### src/rtl/uart_pkg.sv
// Shared state encoding and parity constants for the parameterised UART transmitter.
package uart_pkg;

    localparam int PARITY_NONE = 0;
    localparam int PARITY_EVEN = 1;
    localparam int PARITY_ODD  = 2;

    typedef enum logic [2:0] {
        ST_IDLE   = 3'd0,
        ST_START  = 3'd1,
        ST_DATA   = 3'd2,
        ST_PARITY = 3'd3,
        ST_STOP   = 3'd4,
        ST_CHECK  = 3'd5
    } tx_state_t;

    // Parity bit from the XOR-reduction of the word: as-is for even, inverted for odd.
    function automatic logic parity_bit(input int mode, input logic xor_red);
        return (mode == PARITY_ODD) ? ~xor_red : xor_red;
    endfunction

endpackage

### src/rtl/uart_tx_fifo.sv
// Input FIFO of the UART transmitter: power-of-two depth, wrapping pointers, occupancy counter.
module uart_tx_fifo
    import uart_pkg::*;
#(
    parameter int DATA_W     = 8,
    parameter int FIFO_DEPTH = 4
) (
    input  logic                          clk,
    input  logic                          rst_n,
    input  logic                          i_push,
    input  logic [DATA_W-1:0]             i_data,
    input  logic                          i_pop,
    output logic [DATA_W-1:0]             o_data,
    output logic                          o_full,
    output logic                          o_empty,
    output logic [$clog2(FIFO_DEPTH):0]   o_count
);

    localparam int PTR_W = $clog2(FIFO_DEPTH);

    logic [DATA_W-1:0] r_mem [FIFO_DEPTH];
    logic [PTR_W-1:0]  r_wr_ptr;
    logic [PTR_W-1:0]  r_rd_ptr;
    logic [PTR_W:0]    r_count;
    logic              w_do_push;
    logic              w_do_pop;

    assign o_full    = (r_count == (PTR_W + 1)'(FIFO_DEPTH));
    assign o_empty   = (r_count == '0);
    assign o_count   = r_count;
    assign w_do_push = i_push && !o_full;
    assign w_do_pop  = i_pop && !o_empty;
    assign o_data    = r_mem[r_rd_ptr];

    // Pointers wrap naturally because the depth is a power of two.
    always_ff @(posedge clk or negedge rst_n) begin
        if (!rst_n) begin
            r_wr_ptr <= '0;
            r_rd_ptr <= '0;
            r_count  <= '0;
        end else begin
            if (w_do_push) begin
                r_wr_ptr <= r_wr_ptr + 1'b1;
            end
            if (w_do_pop) begin
                r_rd_ptr <= r_rd_ptr + 1'b1;
            end
            case ({w_do_push, w_do_pop})
                2'b10:   r_count <= r_count + 1'b1;
                2'b01:   r_count <= r_count - 1'b1;
                default: r_count <= r_count;
            endcase
        end
    end

    always_ff @(posedge clk) begin
        if (w_do_push) begin
            r_mem[r_wr_ptr] <= i_data;
        end
    end

endmodule

### src/rtl/uart_tx_param.sv
// Parameterised UART transmitter with input FIFO, optional parity, 1/2 stop bits and
// NACK-driven retransmission. The serial line is registered, so it lags the state by one edge.
module uart_tx_param
    import uart_pkg::*;
#(
    parameter int DATA_W      = 8,
    parameter int PARITY_MODE = 1,
    parameter int STOP_BITS   = 1,
    parameter int MAX_RETRY   = 3,
    parameter int FIFO_DEPTH  = 4
) (
    input  logic                         CLK_Baudin,
    input  logic                         RstTx_n,
    input  logic [DATA_W-1:0]            DataIn,
    input  logic                         NewData,
    output logic                         Ready,
    input  logic                         Flag_in,
    output logic                         TransmittedSerialData,
    output logic                         DoneTx,
    output logic                         ErrTx,
    output logic                         Busy,
    output logic [2:0]                   o_dbg_state,
    output logic [$clog2(FIFO_DEPTH):0]  o_dbg_fifo_count
);

    localparam int CNT_W = $clog2(DATA_W);
    localparam int RTY_W = $clog2(MAX_RETRY + 2);

    tx_state_t         r_state;
    tx_state_t         w_state_nxt;
    logic [CNT_W-1:0]  r_bit_cnt;
    logic [CNT_W-1:0]  w_cnt_nxt;
    logic [RTY_W-1:0]  r_retry;
    logic [RTY_W-1:0]  w_retry_nxt;
    logic [DATA_W-1:0] r_shift;
    logic [DATA_W-1:0] w_shift_nxt;
    logic [DATA_W-1:0] r_hold;
    logic [DATA_W-1:0] w_hold_nxt;
    logic              r_tx;
    logic              w_tx_nxt;
    logic              r_done;
    logic              w_done_nxt;
    logic              r_err;
    logic              w_err_nxt;
    logic              w_pop;
    logic              w_full;
    logic              w_empty;
    logic [DATA_W-1:0] w_fifo_data;

    // Handshake: a word is taken on every rising edge where NewData and Ready are both high;
    // Ready is low only while the FIFO is full, and a push seen then is simply dropped.
    uart_tx_fifo #(
        .DATA_W     (DATA_W),
        .FIFO_DEPTH (FIFO_DEPTH)
    ) u_fifo (
        .clk     (CLK_Baudin),
        .rst_n   (RstTx_n),
        .i_push  (NewData),
        .i_data  (DataIn),
        .i_pop   (w_pop),
        .o_data  (w_fifo_data),
        .o_full  (w_full),
        .o_empty (w_empty),
        .o_count (o_dbg_fifo_count)
    );

    assign Ready                 = !w_full;
    assign TransmittedSerialData = r_tx;
    assign DoneTx                = r_done;
    assign ErrTx                 = r_err;
    assign Busy                  = (r_state != ST_IDLE);
    assign o_dbg_state           = r_state;

    always_ff @(posedge CLK_Baudin or negedge RstTx_n) begin
        if (!RstTx_n) begin
            r_state <= ST_IDLE;
        end else begin
            r_state <= w_state_nxt;
        end
    end

    always_comb begin
        w_state_nxt = r_state;
        w_cnt_nxt   = r_bit_cnt;
        w_retry_nxt = r_retry;
        w_shift_nxt = r_shift;
        w_hold_nxt  = r_hold;
        w_pop       = 1'b0;
        w_tx_nxt    = 1'b1;
        w_done_nxt  = 1'b0;
        w_err_nxt   = 1'b0;
        unique case (r_state)
            ST_IDLE: begin
                if (!w_empty) begin
                    w_pop       = 1'b1;
                    w_shift_nxt = w_fifo_data;
                    w_hold_nxt  = w_fifo_data;
                    w_retry_nxt = '0;
                    w_state_nxt = ST_START;
                end
            end
            ST_START: begin
                w_tx_nxt    = 1'b0;
                w_cnt_nxt   = '0;
                w_state_nxt = ST_DATA;
            end
            ST_DATA: begin
                w_tx_nxt    = r_shift[0];
                w_shift_nxt = r_shift >> 1;
                if (r_bit_cnt == CNT_W'(DATA_W - 1)) begin
                    w_cnt_nxt   = '0;
                    w_state_nxt = (PARITY_MODE != PARITY_NONE) ? ST_PARITY : ST_STOP;
                end else begin
                    w_cnt_nxt = r_bit_cnt + 1'b1;
                end
            end
            ST_PARITY: begin
                w_tx_nxt    = parity_bit(PARITY_MODE, ^r_hold);
                w_cnt_nxt   = '0;
                w_state_nxt = ST_STOP;
            end
            ST_STOP: begin
                if (r_bit_cnt == CNT_W'(STOP_BITS - 1)) begin
                    w_cnt_nxt   = '0;
                    w_state_nxt = ST_CHECK;
                end else begin
                    w_cnt_nxt = r_bit_cnt + 1'b1;
                end
            end
            ST_CHECK: begin
                // A retry replays the held word; the FIFO is untouched until the frame resolves.
                if (!Flag_in) begin
                    w_done_nxt  = 1'b1;
                    w_state_nxt = ST_IDLE;
                end else if (r_retry < RTY_W'(MAX_RETRY)) begin
                    w_retry_nxt = r_retry + 1'b1;
                    w_shift_nxt = r_hold;
                    w_state_nxt = ST_START;
                end else begin
                    w_err_nxt   = 1'b1;
                    w_state_nxt = ST_IDLE;
                end
            end
            default: begin
                w_state_nxt = ST_IDLE;
            end
        endcase
    end

    always_ff @(posedge CLK_Baudin or negedge RstTx_n) begin
        if (!RstTx_n) begin
            r_bit_cnt <= '0;
            r_retry   <= '0;
            r_shift   <= '0;
            r_hold    <= '0;
            r_tx      <= 1'b1;
            r_done    <= 1'b0;
            r_err     <= 1'b0;
        end else begin
            r_bit_cnt <= w_cnt_nxt;
            r_retry   <= w_retry_nxt;
            r_shift   <= w_shift_nxt;
            r_hold    <= w_hold_nxt;
            r_tx      <= w_tx_nxt;
            r_done    <= w_done_nxt;
            r_err     <= w_err_nxt;
        end
    end

endmodule

### config.mk
export PLATFORM = asap7
export DESIGN_NAME = uart_tx_param
export DESIGN_NICKNAME = d
export VERILOG_FILES = /design/src/rtl/uart_pkg.sv /design/src/rtl/uart_tx_fifo.sv /design/src/rtl/uart_tx_param.sv
export SDC_FILE = /design/constraint.sdc
export NUM_CORES = 1
export LEC_CHECK = 0
export BUFFER_PORTS_ARGS = -buffer_cell BUFx2_ASAP7_75t_R
export CORE_ASPECT_RATIO = 1.1
export CORE_UTILIZATION = 35
export CORNER = WC
export CTS_CLUSTER_DIAMETER = 50
export CTS_CLUSTER_SIZE = 14
export DETAILED_ROUTE_END_ITERATION = 10
export PLACE_DENSITY_LB_ADDON = 0.2
export SLEW_MARGIN = 20
export SYNTH_ARGS = -nofsm -noshare
export SYNTH_HDL_FRONTEND = slang
export SYNTH_SLANG_ARGS = --single-unit
export TNS_END_PERCENT = 5
### constraint.sdc
# times in ps, capacitances in fF
create_clock -name CLK_Baudin -period 607 [get_ports CLK_Baudin]
set_input_delay 151.75 -clock CLK_Baudin [delete_from_list [all_inputs] [get_ports CLK_Baudin]]
set_output_delay 151.75 -clock CLK_Baudin [all_outputs]
set_load 2 [all_outputs]
==> impl_metrics.py, run 1 <==
metrics = {
    "run_status": {
        "status": "finished, final reports clean",
    },
    "floorplanning": {
        "num_rows": 46,
        "dieWidth_um": 13.5,
        "floorplan_core_area_um2": 142,
        "num_io_pins": 23,
        "die-area_um2": 196,
        "die_y_um": 14.6,
        "floorplan.initialDensity": 0.357,
    },
    "route": {
        "wl_m2_um": 355,
        "drt_wl_total_um": 810,
        "antenna_left": 0,
        "vias_per_cell": 6.04,
        "wl_per_cell_um": 1.58,
        "drc_errors": 0,
        "route.vias.total": 3092,
        "drt-pass1-iter-count": 3,
        "routed-wl-m3_um": 397,
        "routed-wl-m4_um": 31,
        "first_iter_violations": 49,
    },
    "clock_network": {
        "number_of_buffers_created_by_cts": 9,
        "tritoncts": "done",
        "clockBufferDepth": 2,
        "h-tree-depth": 3,
        "cts.repair.resized": 0,
        "cts_hold_repair.buffers": 0,
        "cts-root-buf": "BUFx4_ASAP7_75t_R",
        "clock-sinks": 67,
        "post-cts-setup-buffers": 0,
        "clock_latency_ps": 91,
        "worst_setup_hold_path_clk_slew_ps": 33,
    },
    "yosys": {
        "synth_top_cell_area_share": 0.263,
        "ys.warnings.count": 1,
        "syn-instance-count": 367,
        "netlist_area_um2": 50.5,
        "post_synthesis_sequential_area_ratio": 0.448,
        "avgSynthCellArea_um2": 0.138,
        "synth_top_flop_cell": "DFFASRHQNx1_ASAP7_75t_R",
        "synth.area.top_cells": "DFFASRHQNx1_ASAP7_75t_R, DFFHQNx1_ASAP7_75t_R, AO21x1_ASAP7_75t_R, NOR2x1_ASAP7_75t_R, NAND2x1_ASAP7_75t_R",
        "synth_cell_types": 35,
        "synth_commonest_cells": "AO21x1_ASAP7_75t_R, NOR2x1_ASAP7_75t_R, DFFASRHQNx1_ASAP7_75t_R, INVx1_ASAP7_75t_R",
        "asyncSetResetFlopFracSynth": 0.522,
        "synth_area_leader_cell": "DFFASRHQNx1_ASAP7_75t_R",
        "ys_seq_elements": 67,
        "yosys.cell_count.top_type": "AO21x1_ASAP7_75t_R",
    },
    "grt": {
        "groute.layer.m2.usage": 0.125,
        "largest_net_degree_at_the_start_of_global_routing": 36,
        "grt.overflow.total": 0,
        "grt_pass1_vias": 2884,
        "grt_first_pass_wirelength_um": 1370,
        "gr_util_m4": 0.0168,
        "top_usage_layer": "M2",
        "m3_usage": 0.104,
        "track_usage": 0.0553,
    },
    "sta": {
        "max_freq_ghz": 1.89,
        "tightestPinTransition_ps": 226,
        "finalCriticalPeriod_ps": 528,
        "fin_tns_setup_ps": 0,
        "hold-worst-slack_ps": 56.5,
        "final_hold_viol_count": 0,
        "report.final.slew_viol_count": 0,
        "clk_skew_ps": 6.30,
        "finalSetupViolations": 0,
        "fin_crit_sh": 0.869,
        "relSlewSlack": 0.294,
        "rsz0062_at_grt": "false",
        "final.setup.worst_slack_ps": 79.3,
    },
    "placement": {
        "io_buffers": 22,
        "detailedPlace.worstSlack_ps": 110,
        "place_congestion": 0.508,
        "hpwl_um": 563,
        "dpl-instance-area_um2": 54.1,
        "placed_cells": 494,
    },
    "min_path": {
        "min_path_type": "in2async",
    },
    "worst_setup_path": {
        "worstSetupStartpointType": "flip-flop",
        "timing.critical_path.arrival_ps": 376,
        "timing.critical_path.slowest_stage_cell": "DFFASRHQNx1_ASAP7_75t_R",
        "setup.worst_path.end_class": "output pin",
        "crit_required_ps": 455,
        "worstPathMaxFanout": 11,
        "cp_cell_sequence": "AND3x4 -> INVx4 -> BUFx2",
        "timing.reg2reg.worst_path_depth": 5,
        "cpPeakStageDelay_ps": 150,
        "setup.worst_path.class": "reg2out",
    },
    "final_layout": {
        "stdcell_area_um2": 55.9,
        "syn_to_final_growth_pct": 10.7,
        "final_layout_size_suffix_gt1_frac": 0.248,
        "stdcell_count": 512,
        "finalNetCount": 427,
        "antenna-diode-count": 0,
    },
    "power": {
        "static-leakage-power_nw": 519,
        "vdd_ir_drop_max_mv": 2.06,
        "pwr_density_cell_mw_per_mm2": 11300,
    },
    "run": {
        "drv_cap": 0,
    },
}
[critical path, delay by kind of cell (launching register included)]
kind	cells	cell delay (ps)
and+or+nand+nor	1	82
DFF	1	150
buffers and inverters	2	52
[stage by stage]
step	total power [mW]	utilization
3_5_place_dp	0.578	0.382
3_3_place_gp	0.575	0.382
6_report	0.634	0.395
5_1_grt	0.665	0.395
4_1_cts	0.640	0.392
2_1_floorplan	0.560	-
[final timing paths]
check                                     from  slack (ps)                 to
worst max-delay path            o_dbg_state[0]          79               Busy
worst min-delay path                   RstTx_n          57       r_bit_cnt[2]
worst max register to register  o_dbg_state[0]         125         r_shift[5]
worst min register to register      r_retry[2]          97         r_retry[2]
max in group asynchronous              RstTx_n         425  u_fifo.o_count[0]
min in group CLK_Baudin                Flag_in          83              ErrTx
[cells by family after synthesis]
family	count (synthesis)	share of synthesized area
simple gates	109	0.194
other cells	1	0.000866
compound gates	110	0.221
buf+inv	63	0.0829
xor+xnor	17	0.0543
flops	67	0.448
[layer usage]
layer,share of wire,vias to the layer above
M1,-,1268
M2,0.44,1716
M3,0.49,81
M4,0.038,27
M5,0.033,0
M6,0,0
M7,0,-
[power breakdown]
group,internal [mW],switching [mW]
clock,0.0272,0.0347
combinational,0.188,0.146
sequential,0.187,0.0496
total,0.403,0.231
[cells in the final DEF (no fill, tap or decap), types with 10 or more instances in the layout]
master	instances
AO21x1_ASAP7_75t_R	61
INVx1_ASAP7_75t_R	37
NOR2x1_ASAP7_75t_R	42
NAND2x1_ASAP7_75t_R	32
TIEHIx1_ASAP7_75t_R	35
XNOR2x2_ASAP7_75t_R	10
OA21x2_ASAP7_75t_R	20
DFFHQNx1_ASAP7_75t_R	32
AND3x1_ASAP7_75t_R	11
OA211x2_ASAP7_75t_R	11
BUFx2_ASAP7_75t_R	27
DFFASRHQNx1_ASAP7_75t_R	35
[flip-flops by register name, indices dropped and copies added (netlist names), 3 cells and up]
signal          cells
r_hold              8
u_fifo.o_count      3
u_fifo.r_mem       32
r_retry             3
o_dbg_state         3
r_shift             8
r_bit_cnt           3
[layout make-up]
cell class	instances	area, µm²
clock buffers	12	1.18
clock inverters	4	0.233
fillers	737	85.6
inverters	39	1.81
multi-input cells	236	23.7
flip-flops and latches	67	22.6
well taps	92	2.68
tie cells	35	1.53
repair buffers	27	2.17
Note: power is estimated with default switching activity, not from simulation.
==> run 2: changes to the inputs <==
--- a/config.mk
+++ b/config.mk
@@ -7,7 +7,7 @@
 export LEC_CHECK = 0
 export BUFFER_PORTS_ARGS = -buffer_cell BUFx2_ASAP7_75t_R
 export CORE_ASPECT_RATIO = 1.1
-export CORE_UTILIZATION = 35
+export CORE_UTILIZATION = 52
 export CORNER = WC
 export CTS_CLUSTER_DIAMETER = 50
 export CTS_CLUSTER_SIZE = 14
==> impl_metrics.py, run 2 (same netlist as run 1, synthesis figures left out) <==
metrics = {
    "run_status": {
        "status": "finished, final reports clean",
    },
    "worst_setup_path": {
        "timing.reg2reg.worst_path_depth": 5,
        "setup.worst_path.end_class": "output pin",
        "worstPathMaxFanout": 11,
        "crit-reg2reg-launch": "o_dbg_state[0]",
        "setup.worst_path.class": "reg2out",
        "crit_required_ps": 455,
        "timing.critical_path.arrival_ps": 387,
        "reg2reg_setup_slack_ps": 123,
        "worstSetupStartpointType": "flip-flop",
        "timing.rr.end": "r_shift[1]",
    },
    "sta": {
        "relSlewSlack": 0.296,
        "fin_crit_sh": 0.887,
        "max_freq_ghz": 1.86,
        "final.setup.worst_slack_ps": 68.5,
        "report.final.slew_viol_count": 0,
        "tightestPinTransition_ps": 225,
        "fin_tns_setup_ps": 0,
        "rsz0062_at_grt": "false",
        "finalSetupViolations": 0,
        "clk_skew_ps": 9.71,
        "finalCriticalPeriod_ps": 539,
        "final_hold_viol_count": 0,
    },
    "placement": {
        "place_congestion": 0.555,
        "detailedPlace.worstSlack_ps": 112,
        "placed_cells": 476,
        "dpl-instance-area_um2": 53.6,
        "io_buffers": 22,
        "hpwl_um": 518,
    },
    "grt": {
        "grt_first_pass_wirelength_um": 1240,
        "largest_net_degree_at_the_start_of_global_routing": 34,
        "track_usage": 0.0687,
        "grt.overflow.total": 0,
        "grt_pass1_vias": 2797,
    },
    "power": {
        "power.combinational.fraction": 0.518,
        "static-leakage-power_nw": 517,
        "p_total_mw": 0.636,
        "pwr-share-clk": 0.107,
        "net_switching_share_of_the_total_power": 0.364,
        "seq_power_share": 0.375,
        "pwr_density_cell_mw_per_mm2": 11500,
        "p_int_mw": 0.404,
        "vdd_ir_drop_max_mv": 3.16,
        "power.switching_mw": 0.232,
    },
    "route": {
        "antenna_left": 0,
        "drt_wl_total_um": 725,
        "wl_per_cell_um": 1.47,
        "vias_per_cell": 6.27,
        "route.vias.total": 3085,
        "drc_errors": 0,
        "first_iter_violations": 123,
        "drt-pass1-iter-count": 4,
    },
    "final_layout": {
        "final.fill_count": 524,
        "antenna-diode-count": 0,
        "final_common_cell": "AO21x1_ASAP7_75t_R",
        "layout_common_cells": "AO21x1_ASAP7_75t_R, NOR2x1_ASAP7_75t_R, DFFASRHQNx1_ASAP7_75t_R, TIEHIx1_ASAP7_75t_R, INVx1_ASAP7_75t_R",
        "reg.largest.list": "u_fifo.r_mem x32, r_hold x8, r_shift x8",
        "finalNetCount": 425,
        "stdcell_area_um2": 55.2,
        "stdcell_count": 492,
        "final_layout_size_suffix_gt1_frac": 0.249,
        "registers.top_by_ff_count": "u_fifo.r_mem",
        "syn_to_final_growth_pct": 9.30,
        "largest_reg_flops": 32,
    },
    "clock_network": {
        "tritoncts": "done",
        "cts_hold_repair.buffers": 0,
        "clock-sinks": 67,
        "clockBufferDepth": 2,
        "post-cts-setup-buffers": 0,
        "clock_latency_ps": 96,
        "number_of_buffers_created_by_cts": 9,
        "cts-root-buf": "BUFx2_ASAP7_75t_R",
        "cts.repair.resized": 0,
        "worst_setup_hold_path_clk_slew_ps": 56,
        "h-tree-depth": 3,
    },
    "floorplanning": {
        "floorplan.initialDensity": 0.541,
        "dieWidth_um": 11.4,
        "num_rows": 37,
        "floorplan_core_area_um2": 93.3,
        "num_io_pins": 23,
        "die_y_um": 12.3,
        "die-area_um2": 141,
    },
    "min_path": {
        "min_path_type": "in2reg",
        "whs_endpoint": "ErrTx",
        "holdPathStages": 2,
        "min_from": "Flag_in",
    },
    "run": {
        "drv_cap": 0,
    },
}
==> run 2: cell types whose count changed in the layout (fill, tap and decap cells not counted), moves of 2 or more <==
cell / change
BUFx4_ASAP7_75t_R: -9
BUFx2_ASAP7_75t_R: +7
INVx1_ASAP7_75t_R: -2
INVx3_ASAP7_75t_R: +2
==> run 2: power groups by stage <==
stage          clock network, mW  registers [mW]  logic (mW)
5_1_grt                   0.0726           0.243       0.349
6_report                  0.0681           0.238       0.330
3_5_place_dp                   0           0.243       0.330
4_1_cts                   0.0692           0.239       0.331
3_3_place_gp                   0           0.242       0.328
2_1_floorplan                  0           0.229       0.331
==> run 2: critical path, stage by stage, from the launching register on <==
cell	delay [ps]
DFFASRHQNx1_ASAP7_75t_R	156
AND3x4_ASAP7_75t_R	81
INVx4_ASAP7_75t_R	19
BUFx2_ASAP7_75t_R	33
==> run 2: worst max-delay path by stage <==
stage,slack (ps),startpoint,depth (start not counted),endpoint
after floorplan,178,Flag_in,7,r_shift[3]
after global placement,117,Flag_in,6,r_shift[6]
after detailed placement,112,Flag_in,6,r_shift[7]
after CTS,64,o_dbg_state[0],3,Busy
after global routing,48,o_dbg_state[0],3,Busy
final,68,o_dbg_state[0],3,Busy
==> run 2: cell type report <==
cell class | instances | area [µm²] | share of cell area
timing repair buffer | 25 | 1.82 | 0.0330
sequential | 67 | 22.6 | 0.410
tap | 74 | 2.16 | 0.0391
clock inverter | 5 | 0.394 | 0.00713
tie | 35 | 1.53 | 0.0277
clock buffer | 11 | 1.21 | 0.0219
inverter | 39 | 1.81 | 0.0328
multi-input combinational | 236 | 23.7 | 0.429
==> run 2: through the flow <==
stage / util / hold slack, ps
detailed placement: 0.574 / 95.2
CTS: 0.591 / 66.5
global placement: 0.574 / 96.0
finish: 0.591 / 71.0
floorplan: - / 91.9
global route: 0.591 / 62.8
==> run 2: per-layer routing <==
metal	share of wire	vias up	wire length, µm	GRT usage
M1	-	1264	-	-
M2	0.42	1696	304	0.162
M3	0.49	95	356	0.129
M4	0.052	30	38	0.0215
M5	0.036	0	26	0.0271
M6	0	0	0	0
M7	0	-	0	0
